$ cat src/rtl/uart_loader_pkg.sv
`default_nettype none
// ============================================================================
//  Module      : uart_loader_pkg
//  Description : Definitions shared by the UART loader, the CPU and uart_rx.
//                Contains the FSM state encodings, the 8N1 frame constants
//                and the default baud constants.
//  Revision    : 1.0 - initial release
// ============================================================================
package uart_loader_pkg;

  // Frame FSM of the loader: one state per field of the frame.
  typedef enum logic [2:0] {
    ST_IDLE = 3'd0,
    ST_ADDR = 3'd1,
    ST_LEN  = 3'd2,
    ST_DATA = 3'd3,
    ST_CSUM = 3'd4
  } loader_state_t;

  // Bit-level FSM of the 8N1 receiver.
  typedef enum logic [1:0] {
    RX_IDLE  = 2'd0,
    RX_START = 2'd1,
    RX_DATA  = 2'd2,
    RX_STOP  = 2'd3
  } rx_state_t;

  // 8N1 framing: 8 data bits between one start bit and one stop bit.
  localparam int c_uart_data_bits = 8;

  // 10 MHz clock at 19200 baud.
  localparam int c_default_baud_counts = 521;
  localparam int c_default_baud_bits   = 10;

endpackage
`default_nettype wire

$ cat src/rtl/uart_rx.sv
`default_nettype none
// ============================================================================
//  Module      : uart_rx
//  Description : 8N1 UART receiver, LSB first, idle-high line. Bits are
//                sampled in the middle of each bit period. A byte is only
//                reported when its stop bit reads high.
//  Ports       : clk_i    - clock
//                reset_i  - asynchronous active-low reset
//                rx_i     - serial line (asynchronous to clk_i)
//                data_o   - last received byte
//                valid_o  - one-cycle strobe, data_o valid in that cycle
//  Revision    : 1.0 - initial release
// ============================================================================
module uart_rx
  import uart_loader_pkg::*;
#(
  parameter int BAUD_COUNTS_PER_BIT        = c_default_baud_counts,
  parameter int BAUD_RATE_COUNTER_BITWIDTH = c_default_baud_bits
) (
  input  logic       clk_i,
  input  logic       reset_i,
  input  logic       rx_i,
  output logic [7:0] data_o,
  output logic       valid_o
);

  localparam logic [BAUD_RATE_COUNTER_BITWIDTH-1:0] c_half =
    BAUD_RATE_COUNTER_BITWIDTH'(BAUD_COUNTS_PER_BIT / 2 - 1);
  localparam logic [BAUD_RATE_COUNTER_BITWIDTH-1:0] c_full =
    BAUD_RATE_COUNTER_BITWIDTH'(BAUD_COUNTS_PER_BIT - 1);
  localparam logic [2:0] c_last_bit = 3'(c_uart_data_bits - 1);

  rx_state_t                             r_state;
  rx_state_t                             w_state_next;
  logic [1:0]                            r_sync;
  logic [BAUD_RATE_COUNTER_BITWIDTH-1:0] r_cnt;
  logic [2:0]                            r_bit_idx;
  logic [7:0]                            r_shift;
  logic [7:0]                            r_data;
  logic                                  r_valid;
  logic                                  w_rx;
  logic                                  w_half_hit;
  logic                                  w_full_hit;

  assign w_rx       = r_sync[1];
  assign w_half_hit = (r_cnt == c_half);
  assign w_full_hit = (r_cnt == c_full);

  always_ff @(posedge clk_i or negedge reset_i) begin
    if (!reset_i) r_state <= RX_IDLE;
    else          r_state <= w_state_next;
  end

  always_comb begin
    w_state_next = r_state;
    case (r_state)
      RX_IDLE:  if (!w_rx) w_state_next = RX_START;
      // A start bit that is high again at mid-bit was a glitch.
      RX_START: if (w_half_hit) w_state_next = w_rx ? RX_IDLE : RX_DATA;
      RX_DATA:  if (w_full_hit && (r_bit_idx == c_last_bit)) w_state_next = RX_STOP;
      RX_STOP:  if (w_full_hit) w_state_next = RX_IDLE;
      default:  w_state_next = RX_IDLE;
    endcase
  end

  always_ff @(posedge clk_i or negedge reset_i) begin
    if (!reset_i) begin
      r_sync    <= 2'b11;
      r_cnt     <= '0;
      r_bit_idx <= '0;
      r_shift   <= '0;
      r_data    <= '0;
      r_valid   <= 1'b0;
    end else begin
      r_sync  <= {r_sync[0], rx_i};
      r_valid <= 1'b0;
      case (r_state)
        RX_START: r_cnt <= w_half_hit ? '0 : r_cnt + 1'b1;
        RX_DATA: begin
          if (w_full_hit) begin
            r_cnt     <= '0;
            r_shift   <= {w_rx, r_shift[7:1]};
            r_bit_idx <= r_bit_idx + 1'b1;
          end else begin
            r_cnt <= r_cnt + 1'b1;
          end
        end
        RX_STOP: begin
          if (w_full_hit) begin
            r_cnt <= '0;
            if (w_rx) begin
              r_data  <= r_shift;
              r_valid <= 1'b1;
            end
          end else begin
            r_cnt <= r_cnt + 1'b1;
          end
        end
        default: begin
          r_cnt     <= '0;
          r_bit_idx <= '0;
        end
      endcase
    end
  end

  assign data_o  = r_data;
  assign valid_o = r_valid;

endmodule
`default_nettype wire

$ cat src/rtl/uart_loader.sv
`default_nettype none
// ============================================================================
//  Module      : uart_loader
//  Description : Receives a framed image (ADDR, LEN, LEN payload bytes, CSUM)
//                over UART and writes it into memory as DATA_WIDTH-bit words,
//                MSB word first, starting at ADDR and wrapping modulo DEPTH.
//                Checks length, checksum and inter-byte timeout.
//  Ports       : clk_i        - clock
//                reset_i      - asynchronous active-low reset
//                p_programm_i - programming enable, a rising edge starts a frame
//                rx_i         - UART line, 8N1
//                wr_en_o      - one-cycle write strobe per word
//                wr_addr_o    - write address (held between strobes)
//                wr_data_o    - write data (held between strobes)
//                busy_o       - high whenever a frame is in progress
//                done_o       - frame accepted with a good checksum
//                error_o      - sticky frame error
//  Revision    : 1.0 - initial release
// ============================================================================
module uart_loader
  import uart_loader_pkg::*;
#(
  parameter int DATA_WIDTH                 = 4,
  parameter int ADDR_WIDTH                 = 4,
  parameter int BAUD_COUNTS_PER_BIT        = c_default_baud_counts,
  parameter int BAUD_RATE_COUNTER_BITWIDTH = c_default_baud_bits,
  parameter int TIMEOUT_CYCLES             = 65535,
  parameter int TIMEOUT_WIDTH              = 16
) (
  input  logic                  clk_i,
  input  logic                  reset_i,
  input  logic                  p_programm_i,
  input  logic                  rx_i,
  output logic                  wr_en_o,
  output logic [ADDR_WIDTH-1:0] wr_addr_o,
  output logic [DATA_WIDTH-1:0] wr_data_o,
  output logic                  busy_o,
  output logic                  done_o,
  output logic                  error_o
);

  localparam int         c_wpb       = 8 / DATA_WIDTH;
  localparam int         c_depth     = 2 ** ADDR_WIDTH;
  localparam logic [8:0] c_max_len   = 9'(c_depth / c_wpb);
  localparam logic [3:0] c_burst_rem = 4'(c_wpb - 1);
  localparam logic [TIMEOUT_WIDTH-1:0] c_timeout = TIMEOUT_WIDTH'(TIMEOUT_CYCLES);

  loader_state_t           r_state;
  loader_state_t           w_state_next;
  logic                    r_prog_d;
  logic [ADDR_WIDTH-1:0]   r_ptr;
  logic [7:0]              r_len_left;
  logic [7:0]              r_csum;
  logic [7:0]              r_shift;
  logic [3:0]              r_burst_left;
  logic                    r_wr_en;
  logic [ADDR_WIDTH-1:0]   r_wr_addr;
  logic [DATA_WIDTH-1:0]   r_wr_data;
  logic                    r_done;
  logic                    r_error;
  logic [TIMEOUT_WIDTH-1:0] r_timeout;

  logic [7:0] w_rx_data;
  logic       w_rx_valid;
  logic       w_burst_busy;
  logic       w_timeout;
  logic       w_len_bad;
  logic       w_start;
  logic       w_take_byte;
  logic       w_set_done;
  logic       w_set_error;

  uart_rx #(
    .BAUD_COUNTS_PER_BIT       (BAUD_COUNTS_PER_BIT),
    .BAUD_RATE_COUNTER_BITWIDTH(BAUD_RATE_COUNTER_BITWIDTH)
  ) u_rx (
    .clk_i  (clk_i),
    .reset_i(reset_i),
    .rx_i   (rx_i),
    .data_o (w_rx_data),
    .valid_o(w_rx_valid)
  );

  assign w_burst_busy = (r_burst_left != 4'd0);
  assign w_timeout    = (r_timeout == c_timeout);
  assign w_len_bad    = (w_rx_data == 8'd0) || ({1'b0, w_rx_data} > c_max_len);

  always_ff @(posedge clk_i or negedge reset_i) begin
    if (!reset_i) r_state <= ST_IDLE;
    else          r_state <= w_state_next;
  end

  always_comb begin
    w_state_next = r_state;
    w_start      = 1'b0;
    w_take_byte  = 1'b0;
    w_set_done   = 1'b0;
    w_set_error  = 1'b0;
    if (r_state == ST_IDLE) begin
      if (p_programm_i && !r_prog_d) begin
        w_start      = 1'b1;
        w_state_next = ST_ADDR;
      end
    end else if (!p_programm_i) begin
      // Let an ongoing word burst finish before leaving the frame.
      if (!w_burst_busy) begin
        w_set_error  = 1'b1;
        w_state_next = ST_IDLE;
      end
    end else if (w_timeout) begin
      w_set_error  = 1'b1;
      w_state_next = ST_IDLE;
    end else if (w_rx_valid) begin
      w_take_byte = 1'b1;
      case (r_state)
        ST_ADDR: w_state_next = ST_LEN;
        ST_LEN: begin
          if (w_len_bad) begin
            w_set_error  = 1'b1;
            w_state_next = ST_IDLE;
          end else begin
            w_state_next = ST_DATA;
          end
        end
        ST_DATA: if (r_len_left == 8'd1) w_state_next = ST_CSUM;
        ST_CSUM: begin
          w_set_done   = (w_rx_data == r_csum);
          w_set_error  = (w_rx_data != r_csum);
          w_state_next = ST_IDLE;
        end
        default: w_state_next = ST_IDLE;
      endcase
    end
  end

  always_ff @(posedge clk_i or negedge reset_i) begin
    if (!reset_i) begin
      r_prog_d     <= 1'b0;
      r_ptr        <= '0;
      r_len_left   <= '0;
      r_csum       <= '0;
      r_shift      <= '0;
      r_burst_left <= '0;
      r_wr_en      <= 1'b0;
      r_wr_addr    <= '0;
      r_wr_data    <= '0;
      r_done       <= 1'b0;
      r_error      <= 1'b0;
      r_timeout    <= '0;
    end else begin
      r_prog_d <= p_programm_i;
      r_wr_en  <= 1'b0;

      if (w_start) begin
        r_done  <= 1'b0;
        r_error <= 1'b0;
        r_csum  <= '0;
      end
      if (w_set_done)  r_done  <= 1'b1;
      if (w_set_error) r_error <= 1'b1;

      if ((r_state == ST_IDLE) || w_rx_valid) r_timeout <= '0;
      else if (!w_timeout)                    r_timeout <= r_timeout + 1'b1;

      if (w_take_byte) begin
        r_csum <= r_csum + w_rx_data;
        if (r_state == ST_ADDR) r_ptr      <= w_rx_data[ADDR_WIDTH-1:0];
        if (r_state == ST_LEN)  r_len_left <= w_rx_data;
        if (r_state == ST_DATA) r_len_left <= r_len_left - 8'd1;
      end

      // The first word goes out straight from the received byte so that its
      // strobe lands in the cycle right after the byte strobe; the remaining
      // words are shifted out of r_shift on the following cycles.
      if (w_take_byte && (r_state == ST_DATA)) begin
        r_wr_en      <= 1'b1;
        r_wr_addr    <= r_ptr;
        r_wr_data    <= w_rx_data[7 -: DATA_WIDTH];
        r_ptr        <= r_ptr + 1'b1;
        r_shift      <= w_rx_data << DATA_WIDTH;
        r_burst_left <= c_burst_rem;
      end else if (w_burst_busy) begin
        r_wr_en      <= 1'b1;
        r_wr_addr    <= r_ptr;
        r_wr_data    <= r_shift[7 -: DATA_WIDTH];
        r_ptr        <= r_ptr + 1'b1;
        r_shift      <= r_shift << DATA_WIDTH;
        r_burst_left <= r_burst_left - 4'd1;
      end
    end
  end

  assign wr_en_o   = r_wr_en;
  assign wr_addr_o = r_wr_addr;
  assign wr_data_o = r_wr_data;
  assign busy_o    = (r_state != ST_IDLE);
  assign done_o    = r_done;
  assign error_o   = r_error;

endmodule
`default_nettype wire

$ cat config.mk
export PLATFORM = ihp-sg13g2
export DESIGN_NAME = uart_loader
export DESIGN_NICKNAME = d
export VERILOG_FILES = /design/src/rtl/uart_loader_pkg.sv /design/src/rtl/uart_rx.sv /design/src/rtl/uart_loader.sv
export SDC_FILE = /design/constraint.sdc
export NUM_CORES = 1
export LEC_CHECK = 0
export BUFFER_PORTS_ARGS = -buffer_cell sg13g2_buf_2
export CAP_MARGIN = 10
export CELL_PAD_IN_SITES_DETAIL_PLACEMENT = 0
export CELL_PAD_IN_SITES_GLOBAL_PLACEMENT = 2
export CORE_MARGIN = 22
export CORE_UTILIZATION = 42
export CTS_CLUSTER_SIZE = 7
export DETAILED_ROUTE_END_ITERATION = 12
export PLACE_DENSITY = 0.88
export SLEW_MARGIN = 20
export SYNTH_ARGS = -nofsm -noshare
export SYNTH_HDL_FRONTEND = slang
export SYNTH_SLANG_ARGS = --single-unit
$ cat constraint.sdc
create_clock -name clk_i -period 2.3 [get_ports clk_i]
set_clock_uncertainty 0.2 [all_clocks]
set_input_delay 0.345 -clock clk_i [delete_from_list [all_inputs] [get_ports clk_i]]
set_output_delay 0.345 -clock clk_i [all_outputs]
set_load 0.05 [all_outputs]
# Word-level counts from Yosys, hierarchy flattened
# Index checks and enable logic that the tools add are counted.
# Widths: inputs -> output; s select.
[op_classes]
n_eq_ne = 24
bitwise_logic = 1
magnitude_cmp = 1
muxes = 64
n_addsub = 7
reduce_logical = 27
[ops]
columns = ["cell", "n"]
rows = [
  ["$mux 8", 6],
  ["$mux 4", 10],
  ["$mux 16", 2],
  ["$mux 1", 25],
  ["$mux 3", 8],
  ["$mux 10", 2],
  ["$pmux 10 s2", 1],
  ["$add 16x1->16 const B", 1],
  ["$eq 16x16->1 const B", 1],
  ["$mux 2", 6],
  ["$ne 2x1->1 const B", 6],
  ["$add 10x1->10 const B", 1],
  ["$eq 10x10->1 const B", 1],
  ["$eq 10x9->1 const B", 1],
  ["$reduce_bool 2->1", 5],
  ["$pmux 3 s3", 1],
  ["$reduce_bool 3->1", 3],
  ["$add 8x8->8", 1],
  ["$eq 8x1->1 const B", 1],
  ["$eq 8x8->1", 1],
  ["$gt 8x4->1 const B", 1],
  ["$logic_not 8->1", 1],
  ["$ne 8x8->1", 1],
  ["$pmux 2 s4", 1],
  ["26 further kinds", 37],
]
[word_totals]
elab_cells = 144
reg_bits = 97
out_inout_bits = 12
in_bits = 4

# Depth between registers and ports, before layout
# Gate-level depths: netlist of run 1.
[logic_depth]
ltp_word = 9
depth_mapped = 12
ltp_nobuf = 9

# By module
# A second synthesis of run 1 with hierarchy kept.
[unflattened]
cells_unflattened = 519
area_unflattened_um2 = 8804.9
[by_module_without_submodules]
columns = ["mod", "area_per_inst_um2", "n_inst", "seq_area_each_um2", "cells_each"]
rows = [
  ["uart_loader", 6054.3, 1, 2890.3, 389],
  ["uart_rx", 2750.6, 1, 1665.6, 130],
]

# Least setup slack after synthesis of run 1
# No wires, ideal clock.
[synth_path]
path_kind = "register to register"
startpoint = "register r_timeout[1]"
endpoint = "register r_ptr[1]"
required_time_ns = 1.972
synth_period_minus_slack_ns = 1.611
arrival_ns = 1.283
path_buffers = 2
stages_incl_launch_ff = 12
setup_slack_ns = 0.689
setup_ns = 0.128
cell_sequence = "dfrbpq_1 -> nand4_1 -> or4_1 -> o21ai_1 -> nor2_1 -> nor2b_2 -> buf_4 -> inv_4 -> buf_8 -> nand2b_1 -> o21ai_1 -> a22oi_1"
[synth_via]
elab_chain_len = 7
word_cells_on_any_way = 9
cone_classes = "eq/ne (1); mux (4); reduce/logical (4)"
[synth_lines]
columns = ["item", "line_no", "rtl"]
rows = [
  ["start, declared", "uart_loader.sv:61", "logic [TIMEOUT_WIDTH-1:0] r_timeout;"],
  ["start signal, assigned", "uart_loader.sv:163", "else if (!w_timeout) r_timeout <= r_timeout + 1'b1;"],
  ["$eq 16x16->1 (*)", "uart_loader.sv:85", "assign w_timeout = (r_timeout == c_timeout);"],
  ["$mux 1 (*)", "uart_loader.sv:110", "end else if (w_timeout) begin"],
  ["$mux 1 (*)", "uart_loader.sv:104", "end else if (!p_programm_i) begin"],
  ["$mux 1 (*)", "uart_loader.sv:99", "if (r_state == ST_IDLE) begin"],
  ["$logic_and 1x1->1", "uart_loader.sv:175", "if (w_take_byte && (r_state == ST_DATA)) begin"],
  ["$reduce_bool 3->1 (no source line)", "-", ""],
  ["$reduce_and 2->1 (no source line)", "-", ""],
  ["end signal, assigned", "uart_loader.sv:167", "if (r_state == ST_ADDR) r_ptr <= w_rx_data[ADDR_WIDTH-1:0];"],
  ["end signal, assigned", "uart_loader.sv:179", "r_ptr <= r_ptr + 1'b1;"],
  ["end signal, assigned", "uart_loader.sv:186", "r_ptr <= r_ptr + 1'b1;"],
  ["end, declared", "uart_loader.sv:51", "logic [ADDR_WIDTH-1:0] r_ptr;"],
]
# Mark *: on every way between the ends. The rest lies on a longest branch, timed or not.
# A chain may end at the register's enable or synchronous reset.

# Worst setup path in the final report of run 1
[layout_path]
startpoint = "register r_timeout[1]"
endpoint = "register r_ptr[3]"
# The elaborated chain is that of the path after synthesis.

==> results of run 1 <==
final timing paths:
path                            slack, ns                         end
worst max register to register       0.39        r_ptr[3]$_DFFE_PN0P_
worst min-delay path                 0.08    wr_addr_o[1]$_DFFE_PN0P_
max in group asynchronous            1.21   r_timeout[14]$_DFFE_PN0P_
worst min register to register       0.08    wr_addr_o[1]$_DFFE_PN0P_
worst max-delay path                 0.39        r_ptr[3]$_DFFE_PN0P_
min in group asynchronous            0.25  u_rx.data_o[7]$_DFFE_PN0P_
cells in the mapped netlist (2+ instances only):
cell type	instances	area (µm²)
buf_1	29	210.5
and3_1	3	38.10
and4_1	3	43.55
a221oi_1	3	43.55
or3_1	2	25.40
dfrbpq_1	93	4556
nor4_1	8	87.09
nand3b_1	3	38.10
nand4_1	5	54.43
a21o_1	9	114.3
nor2b_1	13	117.9
buf_4	2	29.03
mux2_1	22	399.2
nand2b_1	9	81.65
nand2_1	55	399.2
nand3_1	20	181.4
a22oi_1	16	173.6
a21oi_1	21	190.5
xor2_1	16	232.2
nor2_1	46	333.8
o21ai_1	55	499.0
xnor2_1	17	246.8
buf_2	4	36.29
nor3_1	20	181.4
inv_1	22	119.8
or2_1	5	45.36
and2_1	10	90.72
where the power goes:
| part | internal, mW | total, mW | switching [mW] |
|---|---|---|---|
| Combinational | 0.136 | 0.363 | 0.227 |
| Sequential | 2.29 | 2.35 | 0.0580 |
| Clock | 1.04 | 1.52 | 0.476 |
routing by layer:
layer   vias to the layer above  wire length (µm)  global-route usage [%]
Metal5                        -                 0                       0
Metal4                        0               247                       0
Metal3                       46              6029                   8.730
Metal2                     1617              7481                   13.80
Metal1                     1904                 -                       -
state kept, by name, indices dropped and copies added, names as in the netlist:
signal	cells
error_o	1
u_rx.r_shift	8
u_rx.r_state	2
u_rx.data_o	8
r_shift	4
u_rx.r_bit_idx	3
done_o	1
r_timeout	16
r_len_left	8
r_ptr	4
r_csum	8
u_rx.r_cnt	10
r_prog_d	1
wr_data_o	4
wr_addr_o	4
r_burst_left	4
wr_en_o	1
u_rx.r_sync	2
r_state	3
u_rx.valid_o	1
worst max-delay path, stage by stage (launching register included):
cell and delay, ns:
dfrbpq_1 0.21, nand4_1 0.22, or4_1 0.28, o21ai_1 0.15, nor2_1 0.09, nor2b_2 0.19
inv_4 0.06, buf_1 0.14, nand3_1 0.07, o21ai_1 0.05, a22oi_1 0.10
cell type report:
type                    count  area, µm²  area share, %
flip-flops and latches     93       4556          47.59
clock buffers              17      749.3          7.828
inverters                  23      130.6          1.365
multi-input cells         364       3667          38.31
clock inverters             3      16.33         0.1706
repair buffers             55      453.6          4.738
kinds of logic after synthesis:
| logic type | Yosys count |
|---|---|
| buf+inv | 59 |
| xor+xnor | 33 |
| simple gates | 205 |
| mux | 22 |
| flops | 93 |
| compound gates | 104 |
metrics by stage:
stage                     utilization (%)  worst slack, ns  power, mW  hold WS [ns]  std cells
after global routing                47.85           0.2137      4.382       0.09917        555
after detailed placement            43.78           0.3848      2.736      -0.01436        532
final                               47.85           0.3931      4.234       0.08299        555
after floorplan                         -           0.6889      2.618      -0.01642        516
after global placement              43.78           0.4726      2.723      -0.01599        532
after CTS                           47.85           0.4041      4.264       0.08497        555
timing repair:
| action | CTS | global route |
|---|---|---|
| endpoints found under the hold margin | 3 | 0 |
| setup buffers | 0 | 0 |
| gates resized for setup | 0 | 0 |
| hold buffers | 3 | 0 |
==> metrics, run 1 <==
xor-xnor portion of the synthesized cell area=5.536%; failing checks=max-fanout violations; First-pass DRT Iterations=4; Area Growth Syn to Fin=10.63%; Simple-Gate Fraction of Synth Area=20.42%; CORE AREA=0.02001 mm²; n_diodes=0; WP data required=roughly 2.3 ns; chip height=187.5 µm; final worst-path cycle share=82.91%; largest net degree at the start of global routing=17; Final GP Congestion=0.4802; Routed Wire Length=about 14000 µm; syn nets=520; Sink Count=93; pwr dens=442.3 mW/mm²; Max-cap violations=0; Ports=16; DRC Markers=0; tap cells=0; Hold Crit Class=flip-flop to flip-flop; mux cell area share after synthesis=4.613%; Placement Cell Area=a little under 0.009 mm²; fill cell count=about 1200; unrepaired setup endpoints after global routing=no; Yosys warnings=1; root buffer cell=buf_8; Worst Path Arrival=1.87 ns; Post-Syn Instances=516; Hold Vio Cnt, Final=0; IO Port Bufs=15; Starting Density=43.25%; DRT iter0 DRCs=193; worst r2r src=r_timeout[1]$_DFFE_PN0P_; total gr overflow=0; outcome=finished, violations left; Pins Over Slew Limit=0; Synth Flop Type=dfrbpq_1; share of layout cells above drive strength 1=under 10%; Tmin final=1.907 ns; DIE AREA=0.03517 mm²; Mapped Avg Cell Area=16.77 µm²; total number of vias=3567; CTS Buffer Depth=2; Seq/Total Area, Yosys=between 50% and 60%; H-tree levels=4; max-fanout violation count=1; synthesis-stage register bit count=93; vias in the first global route=3735; min-delay src=wr_addr_o[1]$_DFFE_PN0P_; worst vdd ir=10.66 mV; Post-Syn Area=0.008653 mm²; Rows=37; worst-margin pin slew=0.4503 ns; TritonCTS clock tree=done; initial antenna violation count=0; Worst Path Max Fanout=8; Die X=187.5 µm; first-pass GRT wire length=22920 µm; gr usage total=5.489%; Setup crit start=r_timeout[1]$_DFFE_PN0P_; Max transition margin=82.04%; static power due to leakage=about 700 nW; CP endpoint kind=flip-flop; main combinational cell family by area after synthesis=simple AND/OR/NAND/NOR gates; most frequent cells in the layout=dfrbpq_1 (93), nand2_1 (55), o21ai_1 (55); Fmax=524.4 MHz; Setup violations, final=0; Worst Reg-to-Reg Cells=10; Vias/cell=6.427; Worst Setup Start Kind=flip-flop; ANT nets after route=0; Worst-Skew Late Latency=approximately 0.3 ns; commonest non-fill, non-tap cell in the layout=dfrbpq_1; Sum Neg Setup Slack=0 ns; Synth cell types=32; Worst Hold Depth=2; crit path kind=flip-flop to flip-flop; Routed WL per cell=24.79 µm; fin area=0.009573 mm²; HPWL after detailed placement=between 10000 and 15000 µm; total CTS buffers=17; compound-cell area share of the yosys netlist=11.80%; fin nets=558; CTS clk-pin slew, worst paths=0.03 ns
No activity file was read; power rests on OpenSTA's default activity.
==> run 2, diff against run 1 <==
==> constraint.sdc (replaced) <==
create_clock -name clk_i -period 1.77 [get_ports clk_i]
set_clock_uncertainty 0.2 [all_clocks]
set_input_delay 0.2655 -clock clk_i [delete_from_list [all_inputs] [get_ports clk_i]]
set_output_delay 0.2655 -clock clk_i [all_outputs]
set_load 0.05 [all_outputs]
==> run 2 against run 1 <==
Compared with the run above: the flow still finishes with violations (max-fanout violations); first-iteration DRC count is 27% higher; fmax up 10%; critical endpoint is now r_ptr[1]$_DFFE_PN0P_; via count increased by 2.9%.
==> metrics, run 2 (synthesized netlist as in run 1, its figures left out) <==
outcome=finished, violations left; failing checks=max-fanout violations; DRT iter0 DRCs=245 (+27%); Worst Path Arrival=1.69 ns (-0.18 ns); final worst-path cycle share=97.65% (+15 points); Worst Setup Start Kind=flip-flop; largest net degree at the start of global routing=17 (unchanged); Tot Pwr=5.520 mW (+30%); Fmax=578.6 MHz (+10%); CP delay by family, top=simple AND/OR/NAND/NOR gates; ANT nets after route=0 (unchanged); gr usage total=5.544% (+0.055 points); DRC Markers=0 (unchanged); Die X=187.5 µm (unchanged); first-pass GRT wire length=23100 µm (+0.79%); CP most frequent cell=o21ai_1; Finished Core Util=48.86% (+1.0 points); total gr overflow=0 (unchanged); Ports=16 (unchanged); Hold Crit Class=input port to async pin; Worst-Skew Late Latency=0.30 ns (about the same); Final GP Congestion=0.4765 (-0.77%); Worst Reg-to-Reg Cells=10 (unchanged); worst-margin pin slew=0.2637 ns (-0.1865 ns); max-fanout violation count=1 (unchanged); fin nets=581 (+4.1%); crit-path cells=nand4_1 -> or4_1 -> o21ai_1 -> nor2_2 -> nor2b_2 -> inv_4 -> buf_1 -> nand2b_1 -> o21ai_1 -> a22oi_1; tap cells=0 (unchanged); DIE AREA=0.03517 mm² (unchanged); Starting Density=43.25% (unchanged); n_diodes=0 (unchanged); initial antenna violation count=0 (unchanged); IO Port Bufs=15 (unchanged); slowest CP cell=or4_1; Finished Layout Cells=578 (+4.1%); Routed Wire Length=14100 µm (+2.4%); H-tree levels=4 (unchanged); commonest non-fill, non-tap cell in the layout=dfrbpq_1; CORE AREA=0.02001 mm² (unchanged); total CTS buffers=17 (unchanged); First-pass DRT Iterations=4 (unchanged); Rows=37 (unchanged); HPWL after detailed placement=10410 µm (+1.5%); crit path kind=flip-flop to flip-flop; Reg2Reg Capture Point=r_ptr[1]$_DFFE_PN0P_; Sink Count=93 (unchanged); Vias/cell=6.353 (-1.2%); Worst Path Max Fanout=6 (-2); TritonCTS clock tree=done; pwr dens=564.8 mW/mm² (+28%); root buffer cell=buf_8; vias in the first global route=3833 (+2.6%); Setup violations, final=0 (unchanged); Reg2Reg Setup Slack=0.04 ns (-0.35 ns); Placement Cell Area=0.008925 mm² (+1.9%); Tmin final=1.728 ns (-0.1785 ns); CTS Buffer Depth=2 (unchanged); Largest regs=r_timeout (16), u_rx.r_cnt (10); crit-path max cell delay=0.25 ns (-0.03 ns); worst vdd ir=10.93 mV (+2.5%); Largest register FFs=16 (unchanged); Max-cap violations=0 (unchanged); worst r2r src=r_timeout[1]$_DFFE_PN0P_; WP buf/inv=2 (unchanged); static power due to leakage=692.9 nW (-1.7%); Max transition margin=89.48% (+7.4 points); Routed WL per cell=24.39 µm (-1.6%); Hold Vio Cnt, Final=0 (unchanged); total number of vias=3672 (+2.9%); Pins Over Slew Limit=0 (unchanged); DP Cell Count=552 (+3.8%); WP data required=1.74 ns (-0.52 ns); Area Growth Syn to Fin=12.96%; chip height=187.5 µm (unchanged); share of layout cells above drive strength 1=7.958% (+1.7 points); Top reg by flops=r_timeout; fin area=0.009774 mm² (+2.1%); CTS clk-pin slew, worst paths=0.03 ns (about the same); most frequent cells in the layout=dfrbpq_1 (93), nand2_1 (55), o21ai_1 (55); CP endpoint kind=flip-flop
[run 2: cell types whose count changed in the layout (fill, tap and decap cells not counted)]
cell     previous run  this run
buf_2              15        22
buf_4               0         2
nor2b_2             1         2
nor2_2              0         1
nor2_1             46        45
nor2b_1            13        12
buf_1              37        51
[run 2: layer usage]
layer	share of wire, %	vias up	GRT usage [%]	wire [µm]
Metal3	44	54	8.788	6240
Metal4	2.4	0	0	332
Metal2	53	1660	13.98	7522
Metal5	0	-	0	0
Metal1	-	1958	-	-
[run 2: area by class of cell]
class / count / area [µm²]
Multi-Input combinational cell: 364 / 3674
Clock buffer: 17 / 749.3
Fill cell: 1152 / 10230
Sequential cell: 93 / 4556
Inverter: 23 / 130.6
Clock inverter: 3 / 16.33
Timing Repair Buffer: 78 / 647.7
[run 2: worst max path at each step]
stage | slack, ns | to | start | depth (start not counted)
6_report | 0.04 | r_ptr[1]$_DFFE_PN0P_ | r_timeout[1]$_DFFE_PN0P_ | 10
5_1_grt | -0.04 | r_ptr[1]$_DFFE_PN0P_ | r_timeout[0]$_DFFE_PN0P_ | 10
4_1_cts | 0.02 | r_ptr[1]$_DFFE_PN0P_ | r_timeout[1]$_DFFE_PN0P_ | 10
3_5_place_dp | 0.02 | r_ptr[1]$_DFFE_PN0P_ | r_timeout[1]$_DFFE_PN0P_ | 10
3_3_place_gp | 0.08 | r_ptr[1]$_DFFE_PN0P_ | r_timeout[1]$_DFFE_PN0P_ | 10
2_1_floorplan | 0.16 | r_ptr[1]$_DFFE_PN0P_ | r_timeout[1]$_DFFE_PN0P_ | 11
[run 2: what timing repair did]
action | 4_1_cts | 5_1_grt
hold buffers | 3 | 0
setup buffers | 0 | 3
gates resized for setup | 0 | 5
endpoints found under the setup margin | 0 | 19
endpoints found under the hold margin | 3 | 0
[run 2: through the flow]
stage	hold WS [ns]	setup WS (ns)	setup TNS [ns]
after detailed placement	-0.01436	0.02176	0
final	0.02115	0.04162	0
after floorplan	-0.01642	0.1589	0
after global routing	0.003102	-0.03671	-0.08034
after CTS	0.02198	0.01657	0
after global placement	-0.01574	0.07938	0
[run 2: power by group]
part,switching (mW),internal [mW]
combinational,0.294,0.183
clock,0.632,1.36
sequential,0.0743,2.98
[run 2: worst register-to-register path, delay by kind of cell (launching register included)]
kind	cells	stage delay, ns
flops	1	0.21
simple gates	5	0.66
compound gates	3	0.36
buf+inv	2	0.17
